**config.mk**
```make
export PLATFORM = asap7
export DESIGN_NAME = acc_cpu_core
export DESIGN_NICKNAME = d
export VERILOG_FILES = /design/src/rtl/cpu_pkg.sv /design/src/rtl/alu_p.sv /design/src/rtl/acc_cpu_core.sv
export SDC_FILE = /design/constraint.sdc
export NUM_CORES = 1
export LEC_CHECK = 0
export ABC_CLOCK_PERIOD_IN_PS = 471
export BUFFER_PORTS_ARGS = -buffer_cell BUFx2_ASAP7_75t_R
export CAP_MARGIN = 30
export CORE_MARGIN = 1
export CORE_UTILIZATION = 50
export CORNER = BC
export CTS_CLUSTER_DIAMETER = 40
export CTS_CLUSTER_SIZE = 24
export DETAILED_ROUTE_END_ITERATION = 8
export GPL_ROUTABILITY_DRIVEN = 0
export MAX_ROUTING_LAYER = M5
export PLACE_DENSITY = 0.74
export SLEW_MARGIN = 20
export SYNTH_ARGS = -nofsm -noshare
export SYNTH_HDL_FRONTEND = slang
export SYNTH_HIERARCHICAL = 1
export SYNTH_MINIMUM_KEEP_SIZE = 0
export SYNTH_SLANG_ARGS = --single-unit
```
**constraint.sdc**
```tcl
# times in ps, capacitances in fF
create_clock -name clk -period 471 [get_ports clk]
set_input_delay 47.1 -clock clk [delete_from_list [all_inputs] [get_ports clk]]
set_output_delay 47.1 -clock clk [all_outputs]
set_load 1 [all_outputs]
```
**src/rtl/cpu_pkg.sv**
```systemverilog
// Shared definitions for the accumulator CPU: opcodes, FSM states, immediate helper.
package cpu_pkg;

  localparam int unsigned IR_W      = 8;
  localparam int unsigned OP_W      = 4;
  localparam int unsigned IMM_EXT_W = 64;

  localparam logic [OP_W-1:0] OP_NOP = 4'h0;
  localparam logic [OP_W-1:0] OP_LDA = 4'h1;
  localparam logic [OP_W-1:0] OP_STA = 4'h2;
  localparam logic [OP_W-1:0] OP_ADD = 4'h3;
  localparam logic [OP_W-1:0] OP_SUB = 4'h4;
  localparam logic [OP_W-1:0] OP_AND = 4'h5;
  localparam logic [OP_W-1:0] OP_OR  = 4'h6;
  localparam logic [OP_W-1:0] OP_XOR = 4'h7;
  localparam logic [OP_W-1:0] OP_LDI = 4'h8;
  localparam logic [OP_W-1:0] OP_LDM = 4'h9;
  localparam logic [OP_W-1:0] OP_STM = 4'hA;
  localparam logic [OP_W-1:0] OP_JMP = 4'hB;
  localparam logic [OP_W-1:0] OP_JZ  = 4'hC;
  localparam logic [OP_W-1:0] OP_JC  = 4'hD;
  localparam logic [OP_W-1:0] OP_SHL = 4'hE;
  localparam logic [OP_W-1:0] OP_HLT = 4'hF;

  typedef enum logic [2:0] {
    ST_BOOT  = 3'd0,
    ST_FETCH = 3'd1,
    ST_EXEC  = 3'd2,
    ST_MEM   = 3'd3,
    ST_HALT  = 3'd4
  } state_e;

  // Sign-extend the 4-bit instruction field; callers truncate to their width.
  function automatic logic [IMM_EXT_W-1:0] sext_imm(input logic [3:0] fld);
    return {{(IMM_EXT_W-4){fld[3]}}, fld};
  endfunction

endpackage

```
**src/rtl/alu_p.sv**
```systemverilog
// Combinational ALU: arithmetic/logic/shift on accumulator (a) and operand (b).
module alu_p
  import cpu_pkg::*;
#(
  parameter int unsigned DATA_W = 8
) (
  input  logic [DATA_W-1:0] a,
  input  logic [DATA_W-1:0] b,
  input  logic [OP_W-1:0]   op,
  output logic [DATA_W-1:0] y,
  output logic              carry,
  output logic              zero
);

  logic [DATA_W:0] sum_c;

  // Result select; ops without their own case pass b through (LDA, LDI).
  always_comb begin
    y     = b;
    carry = 1'b0;
    sum_c = '0;
    case (op)
      OP_ADD: begin
        sum_c = {1'b0, a} + {1'b0, b};
        y     = sum_c[DATA_W-1:0];
        carry = sum_c[DATA_W];
      end
      OP_SUB: begin
        sum_c = {1'b0, a} - {1'b0, b};
        y     = sum_c[DATA_W-1:0];
        carry = sum_c[DATA_W];
      end
      OP_AND: y = a & b;
      OP_OR:  y = a | b;
      OP_XOR: y = a ^ b;
      OP_SHL: begin
        y     = {a[DATA_W-2:0], 1'b0};
        carry = a[DATA_W-1];
      end
      default: y = b;
    endcase
  end

  assign zero = (y == '0);

endmodule

```
**src/rtl/acc_cpu_core.sv**
```systemverilog
// Multi-cycle accumulator CPU with register file, Z/C flags and req/ack memory port.
module acc_cpu_core
  import cpu_pkg::*;
#(
  parameter int unsigned DATA_W = 8,
  parameter int unsigned ADDR_W = 8,
  parameter int unsigned NREG   = 4
) (
  input  logic              clk,
  input  logic              rst,
  output logic              mem_req,
  output logic              mem_we,
  output logic [ADDR_W-1:0] mem_addr,
  output logic [DATA_W-1:0] mem_wdata,
  input  logic [DATA_W-1:0] mem_rdata,
  input  logic              mem_ack,
  output logic              halted,
  output logic [2:0]        dbg_state,
  output logic [DATA_W-1:0] dbg_acc
);

  localparam int unsigned RSEL_W = $clog2(NREG);

  state_e              state_q, state_d;
  logic [ADDR_W-1:0]   pc_q, pc_d;
  logic [IR_W-1:0]     ir_q, ir_d;
  logic [DATA_W-1:0]   acc_q, acc_d;
  logic                z_q, z_d, c_q, c_d;
  logic [DATA_W-1:0]   rf_q [NREG];
  logic                rf_we;
  logic                mem_req_q, mem_req_d, mem_we_q, mem_we_d, halted_q, halted_d;
  logic [ADDR_W-1:0]   mem_addr_q, mem_addr_d;
  logic [RSEL_W-1:0]   rsel_n;

  logic [OP_W-1:0]     op;
  logic [RSEL_W-1:0]   rsel;
  logic [DATA_W-1:0]   rval, imm_d, alu_b, alu_y;
  logic [ADDR_W-1:0]   imm_a;
  logic                alu_c, alu_z, hs;

  assign op    = ir_q[7:4];
  assign rsel  = ir_q[RSEL_W-1:0];
  assign rval  = rf_q[rsel];
  assign imm_d = DATA_W'(sext_imm(ir_q[3:0]));
  assign imm_a = ADDR_W'(sext_imm(ir_q[3:0]));
  assign alu_b = (op == OP_LDI) ? imm_d : rval;
  assign hs    = mem_req_q && mem_ack;

  alu_p #(.DATA_W(DATA_W)) u_alu (
    .a     (acc_q),
    .b     (alu_b),
    .op    (op),
    .y     (alu_y),
    .carry (alu_c),
    .zero  (alu_z)
  );

  // Next-state, datapath update and next values of the registered outputs.
  always_comb begin
    state_d = state_q;
    pc_d    = pc_q;
    ir_d    = ir_q;
    acc_d   = acc_q;
    z_d     = z_q;
    c_d     = c_q;
    rf_we   = 1'b0;
    case (state_q)
      ST_BOOT:  state_d = ST_FETCH;
      ST_FETCH: if (hs) begin
        ir_d    = mem_rdata[IR_W-1:0];
        pc_d    = pc_q + ADDR_W'(1);
        state_d = ST_EXEC;
      end
      ST_EXEC: begin
        state_d = ST_FETCH;
        case (op)
          OP_LDA, OP_AND, OP_OR, OP_XOR, OP_LDI: begin
            acc_d = alu_y;
            z_d   = alu_z;
          end
          OP_ADD, OP_SUB, OP_SHL: begin
            acc_d = alu_y;
            z_d   = alu_z;
            c_d   = alu_c;
          end
          OP_STA:         rf_we   = 1'b1;
          OP_LDM, OP_STM: state_d = ST_MEM;
          OP_JMP:         pc_d    = pc_q + imm_a;
          OP_JZ:          if (z_q) pc_d = pc_q + imm_a;
          OP_JC:          if (c_q) pc_d = pc_q + imm_a;
          OP_HLT:         state_d = ST_HALT;
          default:        ;
        endcase
      end
      ST_MEM: if (hs) begin
        state_d = ST_FETCH;
        if (op == OP_LDM) begin
          acc_d = mem_rdata;
          z_d   = (mem_rdata == '0);
        end
      end
      ST_HALT: state_d = ST_HALT;
      default: state_d = ST_BOOT;
    endcase

    rsel_n     = ir_d[RSEL_W-1:0];
    mem_req_d  = (state_d == ST_FETCH) || (state_d == ST_MEM);
    mem_we_d   = (state_d == ST_MEM) && (ir_d[7:4] == OP_STM);
    mem_addr_d = (state_d == ST_MEM) ? ADDR_W'(rf_q[rsel_n]) : pc_d;
    halted_d   = (state_d == ST_HALT);
  end

  // State, datapath and output registers with asynchronous reset.
  always_ff @(posedge clk or posedge rst) begin
    if (rst) begin
      state_q    <= ST_BOOT;
      pc_q       <= '0;
      ir_q       <= '0;
      acc_q      <= '0;
      z_q        <= 1'b0;
      c_q        <= 1'b0;
      mem_req_q  <= 1'b0;
      mem_we_q   <= 1'b0;
      mem_addr_q <= '0;
      halted_q   <= 1'b0;
      for (int i = 0; i < NREG; i++) rf_q[i] <= '0;
    end else begin
      state_q    <= state_d;
      pc_q       <= pc_d;
      ir_q       <= ir_d;
      acc_q      <= acc_d;
      z_q        <= z_d;
      c_q        <= c_d;
      mem_req_q  <= mem_req_d;
      mem_we_q   <= mem_we_d;
      mem_addr_q <= mem_addr_d;
      halted_q   <= halted_d;
      if (rf_we) rf_q[rsel] <= acc_q;
    end
  end

  assign mem_req   = mem_req_q;
  assign mem_we    = mem_we_q;
  assign mem_addr  = mem_addr_q;
  assign mem_wdata = acc_q;
  assign halted    = halted_q;
  assign dbg_state = state_q;
  assign dbg_acc   = acc_q;

endmodule

```
==> impl_results.html, run 1 <==
<table>
<tr><th>Metric</th><th>Value</th></tr>
<tr><th colspan="2">Cells and area</th></tr>
<tr><td>Proportion of layout cells with a drive suffix above 1</td><td>35.75%</td></tr>
<tr><td>Leading cell type in the layout, fill and taps excluded</td><td>AO21x1</td></tr>
<tr><td>Post-route insts no fill</td><td>884</td></tr>
<tr><td>Layout overhead on the synthesized area</td><td>7.717%</td></tr>
<tr><td>Count of antenna diodes in the layout</td><td>0</td></tr>
<tr><td>Commonest cells after routing, fill and taps aside</td><td>AO21x1 (72), DFFASRHQNx1 (70), TIEHIx1 (70)</td></tr>
<tr><td>Fill cells</td><td>914</td></tr>
<tr><td># nets final</td><td>796</td></tr>
<tr><th colspan="2">Min path</th></tr>
<tr><td>Tightest Hold Check Type</td><td>input port to async pin</td></tr>
<tr><th colspan="2">Synth</th></tr>
<tr><td>Yosys warnings</td><td>33</td></tr>
<tr><td>Cell taking the most area after synthesis</td><td>DFFASRHQNx1</td></tr>
<tr><td>Synth top area share</td><td>29.57%</td></tr>
<tr><td>Number of unique standard cell types used by synthesis</td><td>53</td></tr>
<tr><td>Share of flip-flops with an asynchronous set or reset</td><td>100.0%</td></tr>
<tr><td>Post-Syn Instances</td><td>707</td></tr>
<tr><td>Dominant cells by area after synthesis</td><td>DFFASRHQNx1 (30%), OA21x2 (7.5%), AO21x1 (7.0%)</td></tr>
<tr><td>Fraction of the yosys area taken by sequential cells</td><td>29.57%</td></tr>
<tr><td>Netlist area before placement</td><td>89.74 um2</td></tr>
<tr><td>Register bit count reported by yosys</td><td>70</td></tr>
<tr><td>Most instantiated flip-flop cell in the synthesis netlist</td><td>DFFASRHQNx1</td></tr>
<tr><td>Avg Inst Size Synth</td><td>0.1269 um2</td></tr>
<tr><th colspan="2">Route</th></tr>
<tr><td>Post-route ant nets</td><td>0</td></tr>
<tr><td>First drt pass iteration count</td><td>4</td></tr>
<tr><td>Detail-routed net length per standard cell</td><td>2.344 um</td></tr>
<tr><td>DRC violations left</td><td>0</td></tr>
<tr><td>Vias after detailed routing</td><td>6950</td></tr>
<tr><td>Routed Wire Length</td><td>2.072 mm</td></tr>
<tr><td>DRC violation total after the first TritonRoute iteration</td><td>242</td></tr>
<tr><td>Routed vias/inst</td><td>7.862</td></tr>
<tr><th colspan="2">Global routing</th></tr>
<tr><td>Global-route wire length before repair</td><td>3.260 mm</td></tr>
<tr><td>M2 GRT Util</td><td>24.99%</td></tr>
<tr><td>Maximum number of pins on one net before global-route repair</td><td>35</td></tr>
<tr><td>Overall fraction of global-route tracks in use</td><td>13.68%</td></tr>
<tr><td>Gr ovfl total</td><td>0</td></tr>
<tr><td>M4 demand-to-capacity share in global routing</td><td>2.103%</td></tr>
<tr><td>Vias in the first global route</td><td>6277</td></tr>
<tr><td>Global route hottest layer</td><td>M2</td></tr>
<tr><td>M3 GRT Util</td><td>21.87%</td></tr>
<tr><th colspan="2">Critical path</th></tr>
<tr><td>Critical path required time</td><td>504 ps</td></tr>
<tr><td>Data arrival time of the critical path</td><td>468 ps</td></tr>
<tr><td>Nature of the critical path startpoint</td><td>flop</td></tr>
<tr><td>Type of the worst setup path</td><td>flop to flop</td></tr>
<tr><td>R2R setup slack</td><td>36 ps</td></tr>
<tr><td>CP Max Fanout</td><td>12</td></tr>
<tr><td>Nature of the critical path endpoint</td><td>flop</td></tr>
<tr><th colspan="2">Clocking</th></tr>
<tr><td>Clock edge transition at the registers on the reported setup and hold paths</td><td>19 ps</td></tr>
<tr><td>Number of H-tree levels</td><td>3</td></tr>
<tr><td>Clock Latency Late Sink</td><td>48 ps</td></tr>
<tr><td>TritonCTS clock tree</td><td>built</td></tr>
<tr><td>Number of CTS-inserted buffers</td><td>9</td></tr>
<tr><td>Root buffer cell</td><td>BUFx4</td></tr>
<tr><td>Buffer levels on the longest clock path</td><td>2</td></tr>
<tr><td>Clock Sinks</td><td>70</td></tr>
<tr><td>Post-CTS Setup Repair Bufs</td><td>0</td></tr>
<tr><td>Gates resized, CTS repair</td><td>0</td></tr>
<tr><th colspan="2">Placed design</th></tr>
<tr><td>Total placed cells including tap cells</td><td>867</td></tr>
<tr><td>Number of buffers inserted by port buffering</td><td>40</td></tr>
<tr><td>Place WS</td><td>42.82 ps</td></tr>
<tr><td>Detailed-placement wirelength estimate</td><td>1.544 mm</td></tr>
<tr><th colspan="2">Timing</th></tr>
<tr><td>Final Setup Violations</td><td>0</td></tr>
<tr><td>Measured slew at the worst slew-check pin</td><td>126.6 ps</td></tr>
<tr><td>Final WS setup</td><td>35.83 ps</td></tr>
<tr><td>Setup repair after global routing missed its margin</td><td>false</td></tr>
<tr><td>Maximum clock skew at final layout</td><td>3.655 ps</td></tr>
<tr><td>Number of failing hold endpoints at the final stage</td><td>0</td></tr>
<tr><td>Worst slew slack as a fraction of its limit</td><td>60.44%</td></tr>
<tr><td>Final Max Tran Viols</td><td>0</td></tr>
<tr><td>Worst-case hold slack</td><td>11.83 ps</td></tr>
<tr><td>Period utilisation layout</td><td>92.39%</td></tr>
<tr><td>F_max</td><td>2.298 GHz</td></tr>
<tr><td>Shortest clock period the worst path allows after layout</td><td>435.2 ps</td></tr>
<tr><td>Setup TNS Final</td><td>0 ps</td></tr>
<tr><th colspan="2">Pwr</th></tr>
<tr><td>Design Power</td><td>0.002018 W</td></tr>
<tr><td>Worst-case vdd ir drop</td><td>4.758 mV</td></tr>
<tr><td>Leakage power</td><td>55.26 nW</td></tr>
<tr><td>Cell area power density</td><td>20880 mW/mm2</td></tr>
<tr><th colspan="2">Die</th></tr>
<tr><td>Overall die area</td><td>237.1 um2</td></tr>
<tr><td>Number of primary I/O pins</td><td>41</td></tr>
<tr><td>Area inside the core boundary</td><td>176.5 um2</td></tr>
<tr><td>Initial core utilization</td><td>50.86%</td></tr>
<tr><td>Die X-Extent</td><td>15.40 um</td></tr>
<tr><td>Number of placement rows</td><td>49</td></tr>
<tr><td>Die outline height</td><td>15.40 um</td></tr>
<tr><th colspan="2">Flow run</th></tr>
<tr><td>Number of maximum-capacitance violations</td><td>0</td></tr>
<tr><th colspan="2">Outcome</th></tr>
<tr><td>Run status</td><td>finished clean</td></tr>
</table>
==> report_power, final <==
group | switching, W | internal (W)
Clock | 0.0000903 | 0.0000772
Sequential | 0.0000951 | 0.000296
Combinational | 0.000771 | 0.000689
==> registers in the layout (all words and copies together) (netlist names) <==
| register | cells |
|---|---|
| mem_addr | 8 |
| halted | 1 |
| rf_q | 32 |
| dbg_acc | 8 |
| dbg_state | 2 |
| mem_we | 1 |
| z_q | 1 |
| c_q | 1 |
| ir_q | 8 |
| pc_q | 8 |
==> worst max-delay path: stages (launching register included) <==
cell and delay (ps):
DFFASRHQNx1 72, INVx1 19, OR3x1 24, OA211x2 27, OAI22x1 24, AND2x2 23
FAx1 20, INVx1 16, FAx1 15, INVx1 16, XNOR2x2 28, NAND2x1 7
AND4x1 23, AND3x1 21, AND3x1 20, AND5x2 30, NAND2x1 7, OA21x2 15
OAI21x1 9
==> final cells by class <==
type / count / area, um2 / area share [%]
multi-input cells: 498 / 53.99 / 55.85
flip-flops and latches: 70 / 26.54 / 27.45
repair buffers: 50 / 4.243 / 4.389
inverters: 82 / 3.966 / 4.103
tie cells: 70 / 3.062 / 3.167
well taps: 98 / 2.858 / 2.956
clock buffers: 11 / 1.327 / 1.373
clock inverters: 5 / 0.6853 / 0.7089
==> what timing repair did <==
action / 4_1_cts / 5_1_grt
hold buffers: 1 / 0
setup endpoints to repair: 0 / 0
hold endpoints to repair: 7 / 0
==> through the flow <==
step	area (um2)	utilization, %
6_report	96.67	54.78
5_1_grt	96.67	54.78
4_1_cts	96.67	54.78
3_5_place_dp	94.58	53.60
3_3_place_gp	93.94	53.23
2_1_floorplan	92.76	-
==> final timing paths <==
check	endpoint	cells past startpoint	from
worst min-delay path	mem_addr[3]	3	rst
worst max-delay path	z_q	18	ir_q[1]
max in group asynchronous	ir_q[6]	5	rst
worst max register to register	z_q	18	ir_q[1]
worst min register to register	c_q	1	c_q
min in group clk	ir_q[2]	2	mem_rdata[2]
==> logic make-up (layout without fill, tap and decap cells) <==
logic type,after synthesis,after routing,synth area share [%]
flip-flops,70,70,29.57
AO/OA/AOI/OAI,235,235,29.86
adder cells (fa/ha/maj),17,17,2.811
other,1,70,0.04874
buffers and inverters,138,148,10.22
AND/OR/NAND/NOR,223,223,23.36
XOR/XNOR,23,23,4.127
==> cell usage after synthesis (10+ instances only) <==
cell type and n:
OA211x2 28, OR3x1 23, INVx1 70, OR4x1 13, DFFASRHQNx1 70, BUFx2 30, AND2x2 33, MAJx2 13
BUFx3 12, XNOR2x2 14, NAND2x1 69, AND3x1 33, AO21x1 72, OA21x2 66, NOR2x1 10, BUFx6f 12
OR2x2 12, AOI21x1 19, AND4x1 10
==> per-layer routing <==
layer | wire length, um | vias up | share of wire, %
M3 | 1055 | 532 | 51
M2 | 758 | 3840 | 37
M4 | 225 | 41 | 11
M7 | 0 | - | 0
M6 | 0 | 0 | 0
M1 | - | 2537 | -
M5 | 34 | 0 | 1.6
Power figures use the tool's default switching activity.
==> inputs of run 2 (changes only) <==
- ABC_AREA: not set -> 1
- PLACE_DENSITY: 0.74 -> 0.73
==> run 2 against run 1 <==
Against the previous run: first-iteration DRC count down 30%; via count is 0.86% lower; clock power is 8% higher; utilization shrank 0.25 points; worst hold slack got worse by 1.8 ps; die area is 8.4% higher; largest power group unchanged.
==> impl_results.html, run 2 <==
<table>
<tr><th>Metric</th><th>Value</th></tr>
<tr><th colspan="2">Clocking</th></tr>
<tr><td>Post-CTS Setup Repair Bufs</td><td>0</td></tr>
<tr><td>Clock Latency Late Sink</td><td>48 ps</td></tr>
<tr><td>TritonCTS clock tree</td><td>built</td></tr>
<tr><td>Gates resized, CTS repair</td><td>0</td></tr>
<tr><td>Hold-fix buffer count after cts</td><td>0</td></tr>
<tr><td>Buffer levels on the longest clock path</td><td>2</td></tr>
<tr><td>Root buffer cell</td><td>BUFx4</td></tr>
<tr><td>Clock Sinks</td><td>70</td></tr>
<tr><td>Number of CTS-inserted buffers</td><td>9</td></tr>
<tr><td>Clock edge transition at the registers on the reported setup and hold paths</td><td>18 ps</td></tr>
<tr><td>Number of H-tree levels</td><td>3</td></tr>
<tr><th colspan="2">Critical path</th></tr>
<tr><td>Critical path required time</td><td>514 ps</td></tr>
<tr><td>CP Max Fanout</td><td>9</td></tr>
<tr><td>Cell Chain, Critical Path</td><td>INVx2, NOR2x1, AO22x1, OA21x2, AO21x1, NAND2x1, INVx1, FAx1, INVx1, FAx1, INVx1, XOR2x2, AOI22x1, NAND2x1, NOR2x1, NAND3x1, NOR3x2, OA21x2, OA21x2</td></tr>
<tr><td>Type of the worst setup path</td><td>flop to flop</td></tr>
<tr><td>Nature of the critical path endpoint</td><td>flop</td></tr>
<tr><td>Data arrival time of the critical path</td><td>481 ps</td></tr>
<tr><td>Crit path largest cell delay</td><td>63 ps</td></tr>
<tr><td>Nature of the critical path startpoint</td><td>flop</td></tr>
<tr><td>Cell at the slowest stage of the critical path</td><td>DFFASRHQNx1</td></tr>
<tr><th colspan="2">Synth</th></tr>
<tr><td>Cell taking the most area after synthesis</td><td>DFFASRHQNx1</td></tr>
<tr><td>Register bit count reported by yosys</td><td>70</td></tr>
<tr><td>Post-synthesis adder-cell area fraction</td><td>0.9623%</td></tr>
<tr><td>Post-Syn Instances</td><td>825</td></tr>
<tr><td>Dominant combinational cell family by area after synthesis</td><td>simple AND/OR/NAND/NOR gates</td></tr>
<tr><td>Dominant cells by area after synthesis</td><td>DFFASRHQNx1 (27%), NOR2x1 (10%), NAND2x1 (8.1%)</td></tr>
<tr><td>Number of unique standard cell types used by synthesis</td><td>44</td></tr>
<tr><td>Compound-gate portion of the synthesized area</td><td>26.35%</td></tr>
<tr><td>Share of flip-flops with an asynchronous set or reset</td><td>100.0%</td></tr>
<tr><td>Netlist area before placement</td><td>98.49 um2</td></tr>
<tr><td>Fraction of the yosys area taken by sequential cells</td><td>26.94%</td></tr>
<tr><td>XOR/XNOR share of the synthesized area</td><td>3.627%</td></tr>
<tr><td>Most used standard cells in the synthesized netlist</td><td>INVx1 (122), NOR2x1 (118), NAND2x1 (91)</td></tr>
<tr><td>Library cell with the highest instance count after synthesis</td><td>INVx1</td></tr>
<tr><td>Most instantiated flip-flop cell in the synthesis netlist</td><td>DFFASRHQNx1</td></tr>
<tr><td>Yosys warnings</td><td>33</td></tr>
<tr><td>Area fraction in and, or, nand and nor cells after synthesis</td><td>30.35%</td></tr>
<tr><td>Synth top area share</td><td>26.94%</td></tr>
<tr><td>Avg Inst Size Synth</td><td>0.1194 um2</td></tr>
<tr><th colspan="2">Timing</th></tr>
<tr><td>F_max</td><td>2.283 GHz</td></tr>
<tr><td>Measured slew at the worst slew-check pin</td><td>152.7 ps</td></tr>
<tr><td>Period utilisation layout</td><td>92.99%</td></tr>
<tr><td>Shortest clock period the worst path allows after layout</td><td>438.0 ps</td></tr>
<tr><td>Final Max Tran Viols</td><td>0</td></tr>
<tr><td>Worst slew slack as a fraction of its limit</td><td>52.27%</td></tr>
<tr><td>Setup repair after global routing missed its margin</td><td>false</td></tr>
<tr><td>Final WS setup</td><td>33.01 ps</td></tr>
<tr><td>Final Setup Violations</td><td>0</td></tr>
<tr><td>Setup TNS Final</td><td>0 ps</td></tr>
<tr><td>Maximum clock skew at final layout</td><td>3.664 ps</td></tr>
<tr><td>Number of failing hold endpoints at the final stage</td><td>0</td></tr>
<tr><th colspan="2">Die</th></tr>
<tr><td>Area inside the core boundary</td><td>192.6 um2</td></tr>
<tr><td>Die X-Extent</td><td>16.03 um</td></tr>
<tr><td>Number of placement rows</td><td>51</td></tr>
<tr><td>Die outline height</td><td>16.03 um</td></tr>
<tr><td>Number of primary I/O pins</td><td>41</td></tr>
<tr><td>Overall die area</td><td>257.1 um2</td></tr>
<tr><td>Initial core utilization</td><td>51.14%</td></tr>
<tr><th colspan="2">Cells and area</th></tr>
<tr><td>Register name with the most flops</td><td>rf_q</td></tr>
<tr><td>Leading cell type in the layout, fill and taps excluded</td><td>INVx1</td></tr>
<tr><td>Fill cells</td><td>1103</td></tr>
<tr><td>Proportion of layout cells with a drive suffix above 1</td><td>19.84%</td></tr>
<tr><td># nets final</td><td>912</td></tr>
<tr><td>Layout overhead on the synthesized area</td><td>6.632%</td></tr>
<tr><td>Post-route insts no fill</td><td>1004</td></tr>
<tr><td>Fraction of the core area covered by cells at the end of the flow</td><td>54.53%</td></tr>
<tr><td>Count of antenna diodes in the layout</td><td>0</td></tr>
<tr><td>Max reg flops</td><td>32</td></tr>
<tr><td>Commonest cells after routing, fill and taps aside</td><td>INVx1 (121), NOR2x1 (118), NAND2x1 (91)</td></tr>
<tr><th colspan="2">Min path</th></tr>
<tr><td>Tightest Hold Check Type</td><td>input port to async pin</td></tr>
<tr><th colspan="2">Pwr</th></tr>
<tr><td>Worst-case vdd ir drop</td><td>4.133 mV</td></tr>
<tr><td>Cell area power density</td><td>19180 mW/mm2</td></tr>
<tr><td>Leakage power</td><td>57.43 nW</td></tr>
<tr><th colspan="2">Route</th></tr>
<tr><td>Detail-routed net length per standard cell</td><td>1.983 um</td></tr>
<tr><td>DRC violation total after the first TritonRoute iteration</td><td>170</td></tr>
<tr><td>Routed vias/inst</td><td>6.863</td></tr>
<tr><td>Routed Wire Length</td><td>1.991 mm</td></tr>
<tr><td>Post-route ant nets</td><td>0</td></tr>
<tr><td>Vias after detailed routing</td><td>6890</td></tr>
<tr><td>First drt pass iteration count</td><td>4</td></tr>
<tr><td>DRC violations left</td><td>0</td></tr>
<tr><th colspan="2">Placed design</th></tr>
<tr><td>Total placed cells including tap cells</td><td>988</td></tr>
<tr><td>Number of buffers inserted by port buffering</td><td>40</td></tr>
<tr><td>Detailed-placement wirelength estimate</td><td>1.575 mm</td></tr>
<tr><td>Place WS</td><td>40.00 ps</td></tr>
<tr><th colspan="2">Flow run</th></tr>
<tr><td>Number of maximum-capacitance violations</td><td>0</td></tr>
<tr><th colspan="2">Global routing</th></tr>
<tr><td>Gr ovfl total</td><td>0</td></tr>
<tr><td>Global-route wire length before repair</td><td>3.225 mm</td></tr>
<tr><td>Maximum number of pins on one net before global-route repair</td><td>28</td></tr>
<tr><td>Vias in the first global route</td><td>6275</td></tr>
<tr><td>Overall fraction of global-route tracks in use</td><td>12.63%</td></tr>
<tr><th colspan="2">Outcome</th></tr>
<tr><td>Run status</td><td>finished clean</td></tr>
</table>
## run 2: worst paths after layout
| kind | start | to | slack, ps | cells past startpoint |
|---|---|---|---|---|
| hold / removal | rst | mem_addr[6] | 10 | 2 |
| setup / recovery | ir_q[1] | z_q | 33 | 19 |
| setup reg to reg | ir_q[1] | z_q | 33 | 19 |
| hold reg to reg | z_q | z_q | 51 | 2 |
| max in group asynchronous | rst | rf_q[25] | 383 | 4 |
| min in group clk | mem_rdata[3] | ir_q[3] | 15 | 2 |
## run 2: final cells by class
cell class | instances | area [um2] | area share [%]
tie | 70 | 3.062 | 2.915
tap | 102 | 2.974 | 2.832
clock inverter | 3 | 0.2624 | 0.2499
multi-input combinational | 565 | 60.36 | 57.48
inverter | 136 | 6.313 | 6.011
sequential | 70 | 26.54 | 25.27
clock buffer | 13 | 1.691 | 1.610
timing repair buffer | 45 | 3.820 | 3.637
## run 2: cells by family after synthesis
family / count (synthesis)
compound gates: 236
xor+xnor: 22
simple gates: 302
flops: 70
buf+inv: 189
fa+ha+maj: 5
other cells: 1
## run 2: critical path, delay by kind of cell, from the launching register on
kind                     cells  cell delay (ps)
flip-flops                   1               63
buffers and inverters        4               77
adder cells (fa/ha/maj)      2               42
AND/OR/NAND/NOR              6              105
AO/OA/AOI/OAI                6              112
XOR/XNOR                     1               31
## run 2: per-layer routing
| layer | vias up | track usage (%) | routed length, um |
|---|---|---|---|
| M3 | 338 | 19.67 | 1002 |
| M6 | 0 | - | 0 |
| M1 | 2681 | - | - |
| M7 | - | - | 0 |
| M4 | 31 | 1.694 | 164 |
| M2 | 3840 | 23.97 | 795 |
| M5 | 0 | 1.758 | 29 |
## run 2: report_power, final
part / leakage (nW) / switching [W] / total, W / internal (W)
Clock: 1.61 / 0.0000848 / 0.000180 / 0.0000950
Sequential: 7.65 / 0.000114 / 0.000406 / 0.000292
Combinational: 48.2 / 0.000883 / 0.00143 / 0.000545
## run 2: metrics by stage
step / hold slack (ps) / total power (W) / cell area [um2]
2_1_floorplan: 46.80 / 0.001747 / 101.5
6_report: 10.01 / 0.002014 / 105.0
3_3_place_gp: 49.74 / 0.001825 / 102.4
4_1_cts: 9.067 / 0.002015 / 105.0
5_1_grt: 8.769 / 0.002094 / 105.0
3_5_place_dp: 49.75 / 0.001835 / 103.1
==> inputs of run 3 (changes only) <==
- BUFFER_PORTS_ARGS: -buffer_cell BUFx2_ASAP7_75t_R -> -buffer_cell BUFx4_ASAP7_75t_R
- GPL_TIMING_DRIVEN: not set -> 0
==> run 3 against run 2 <==
Against the previous run: cell area rose by 5.7%; routed wire length rose by 4.2%; die area did not move; power rose by 6.6%; critical path type unchanged; critical endpoint unchanged; highest routed layer unchanged.
==> impl_results.html, run 3 (same netlist as run 2, synthesis figures left out) <==
<table>
<tr><th>Metric</th><th>Value</th></tr>
<tr><th colspan="2">Critical path</th></tr>
<tr><td>Critical path required time</td><td>516 ps</td></tr>
<tr><td>Nature of the critical path endpoint</td><td>flop</td></tr>
<tr><td>CP Max Fanout</td><td>9</td></tr>
<tr><td>Nature of the critical path startpoint</td><td>flop</td></tr>
<tr><td>Data arrival time of the critical path</td><td>481 ps</td></tr>
<tr><td>Crit path launch</td><td>ir_q[0]</td></tr>
<tr><td>Worst R2R Start</td><td>ir_q[0]</td></tr>
<tr><td>Type of the worst setup path</td><td>flop to flop</td></tr>
<tr><th colspan="2">Timing</th></tr>
<tr><td>Period utilisation layout</td><td>92.48%</td></tr>
<tr><td>Measured slew at the worst slew-check pin</td><td>64.80 ps</td></tr>
<tr><td>Final Max Tran Viols</td><td>0</td></tr>
<tr><td>Setup TNS Final</td><td>0 ps</td></tr>
<tr><td>Maximum clock skew at final layout</td><td>4.333 ps</td></tr>
<tr><td>Shortest clock period the worst path allows after layout</td><td>435.6 ps</td></tr>
<tr><td>Setup repair after global routing missed its margin</td><td>false</td></tr>
<tr><td>F_max</td><td>2.296 GHz</td></tr>
<tr><td>Number of failing hold endpoints at the final stage</td><td>0</td></tr>
<tr><td>Final Setup Violations</td><td>0</td></tr>
<tr><td>Worst slew slack as a fraction of its limit</td><td>79.75%</td></tr>
<tr><th colspan="2">Cells and area</th></tr>
<tr><td>Post-route insts no fill</td><td>1054</td></tr>
<tr><td>Layout overhead on the synthesized area</td><td>12.73%</td></tr>
<tr><td>Area taken by flip-flops and latches</td><td>26.54 um2</td></tr>
<tr><td>Register name with the most flops</td><td>rf_q</td></tr>
<tr><td># nets final</td><td>962</td></tr>
<tr><td>Commonest cells after routing, fill and taps aside</td><td>INVx1 (121), NOR2x1 (118), NAND2x1 (91)</td></tr>
<tr><td>Fill cells</td><td>1068</td></tr>
<tr><td>Proportion of layout cells with a drive suffix above 1</td><td>24.05%</td></tr>
<tr><td>Count of antenna diodes in the layout</td><td>0</td></tr>
<tr><td>Max reg flops</td><td>32</td></tr>
<tr><td>Leading cell type in the layout, fill and taps excluded</td><td>INVx1</td></tr>
<tr><td>Final instance area</td><td>111.0 um2</td></tr>
<tr><td>Multi-input combinational cell area</td><td>60.36 um2</td></tr>
<tr><th colspan="2">Route</th></tr>
<tr><td>Post-route ant nets</td><td>0</td></tr>
<tr><td>Routed Wire Length</td><td>2.074 mm</td></tr>
<tr><td>Detail-routed net length per standard cell</td><td>1.968 um</td></tr>
<tr><td>DRC violation total after the first TritonRoute iteration</td><td>141</td></tr>
<tr><td>Routed vias/inst</td><td>6.791</td></tr>
<tr><td>First drt pass iteration count</td><td>3</td></tr>
<tr><td>DRC violations left</td><td>0</td></tr>
<tr><td>Vias after detailed routing</td><td>7158</td></tr>
<tr><th colspan="2">Placed design</th></tr>
<tr><td>Detailed-placement wirelength estimate</td><td>1.624 mm</td></tr>
<tr><td>Total placed instance area</td><td>109.2 um2</td></tr>
<tr><td>Number of buffers inserted by port buffering</td><td>40</td></tr>
<tr><td>Total placed cells including tap cells</td><td>1038</td></tr>
<tr><th colspan="2">Global routing</th></tr>
<tr><td>Maximum number of pins on one net before global-route repair</td><td>34</td></tr>
<tr><td>Vias in the first global route</td><td>6523</td></tr>
<tr><td>Gr ovfl total</td><td>0</td></tr>
<tr><td>Overall fraction of global-route tracks in use</td><td>13.02%</td></tr>
<tr><td>Global-route wire length before repair</td><td>3.302 mm</td></tr>
<tr><th colspan="2">Pwr</th></tr>
<tr><td>Worst-case vdd ir drop</td><td>4.846 mV</td></tr>
<tr><td>Cell area power density</td><td>19340 mW/mm2</td></tr>
<tr><td>Leakage power</td><td>63.51 nW</td></tr>
<tr><th colspan="2">Clocking</th></tr>
<tr><td>Buffer levels on the longest clock path</td><td>2</td></tr>
<tr><td>Gates resized, CTS repair</td><td>0</td></tr>
<tr><td>Hold-fix buffer count after cts</td><td>0</td></tr>
<tr><td>TritonCTS clock tree</td><td>built</td></tr>
<tr><td>Number of H-tree levels</td><td>3</td></tr>
<tr><td>Clock Latency Late Sink</td><td>50 ps</td></tr>
<tr><td>Clock edge transition at the registers on the reported setup and hold paths</td><td>18 ps</td></tr>
<tr><td>Post-CTS Setup Repair Bufs</td><td>0</td></tr>
<tr><td>Number of CTS-inserted buffers</td><td>9</td></tr>
<tr><td>Root buffer cell</td><td>BUFx4</td></tr>
<tr><td>Clock Sinks</td><td>70</td></tr>
<tr><th colspan="2">Flow run</th></tr>
<tr><td>Number of maximum-capacitance violations</td><td>0</td></tr>
<tr><th colspan="2">Die</th></tr>
<tr><td>Number of placement rows</td><td>51</td></tr>
<tr><td>Area inside the core boundary</td><td>192.6 um2</td></tr>
<tr><td>Die X-Extent</td><td>16.03 um</td></tr>
<tr><td>Number of primary I/O pins</td><td>41</td></tr>
<tr><td>Overall die area</td><td>257.1 um2</td></tr>
<tr><td>Initial core utilization</td><td>51.14%</td></tr>
<tr><td>Die outline height</td><td>16.03 um</td></tr>
<tr><th colspan="2">Outcome</th></tr>
<tr><td>Run status</td><td>finished clean</td></tr>
<tr><th colspan="2">Min path</th></tr>
<tr><td>Tightest Hold Check Type</td><td>input port to async pin</td></tr>
</table>
## run 3: worst paths after layout
| path | endpoint | slack (ps) | cells past startpoint |
|---|---|---|---|
| worst max-delay path | z_q | 35 | 20 |
| min in group clk | ir_q[3] | 17 | 2 |
| worst min-delay path | mem_addr[7] | 12 | 2 |
| worst max register to register | z_q | 35 | 20 |
| worst min register to register | z_q | 48 | 2 |
| max in group asynchronous | rf_q[28] | 377 | 4 |
## run 3: critical path, stage by stage, from the launching register on
cell and delay, ps:
DFFASRHQNx1 39, BUFx2 25, INVx1 21, NOR2x1 31
AO22x1 29, OA21x2 17, AO21x1 25, NAND2x1 19
INVx1 15, FAx1 24, INVx1 14, FAx1 17
INVx1 23, XOR2x2 31, AOI22x1 7, NAND2x1 14
NOR2x1 14, NAND3x1 21, NOR3x2 10, OA21x2 18
OA21x2 16
## run 3: cell type report
| class | count | area share [%] |
|---|---|---|
| timing repair buffer | 42 | 4.255 |
| inverter | 136 | 5.686 |
| tie | 70 | 2.758 |
| sequential | 70 | 23.90 |
| buffer | 53 | 4.727 |
| tap | 102 | 2.679 |
| clock inverter | 5 | 0.4334 |
| clock buffer | 11 | 1.195 |
| multi-input combinational | 565 | 54.37 |
## run 3: where the power goes
part	internal [W]	leakage [nW]	switching, W
clock network	0.0000771	1.44	0.0000922
registers	0.000291	7.65	0.0000455
logic	0.000662	54.4	0.000978
## run 3: metrics by stage
| stage | hold slack (ps) | power [W] | setup slack, ps | utilization, % |
|---|---|---|---|---|
| 2_1_floorplan | 46.80 | 0.001747 | 69.61 | - |
| 3_3_place_gp | 48.16 | 0.001970 | 40.20 | 56.37 |
| 3_5_place_dp | 48.43 | 0.001980 | 39.63 | 56.71 |
| 4_1_cts | 11.65 | 0.002150 | 37.65 | 57.65 |
| 5_1_grt | 10.02 | 0.002231 | 23.03 | 57.65 |
| 6_report | 12.11 | 0.002147 | 35.43 | 57.65 |
## run 3: routing by layer
metal  global-route usage [%]  up-vias  routed length [um]
M1                          -     2780                   -
M3                      20.64      340                1040
M7                          -        -                   0
M6                          -        0                   0
M2                      24.44     4000                 841
M4                      1.376       38                 159
M5                      1.993        0                  32
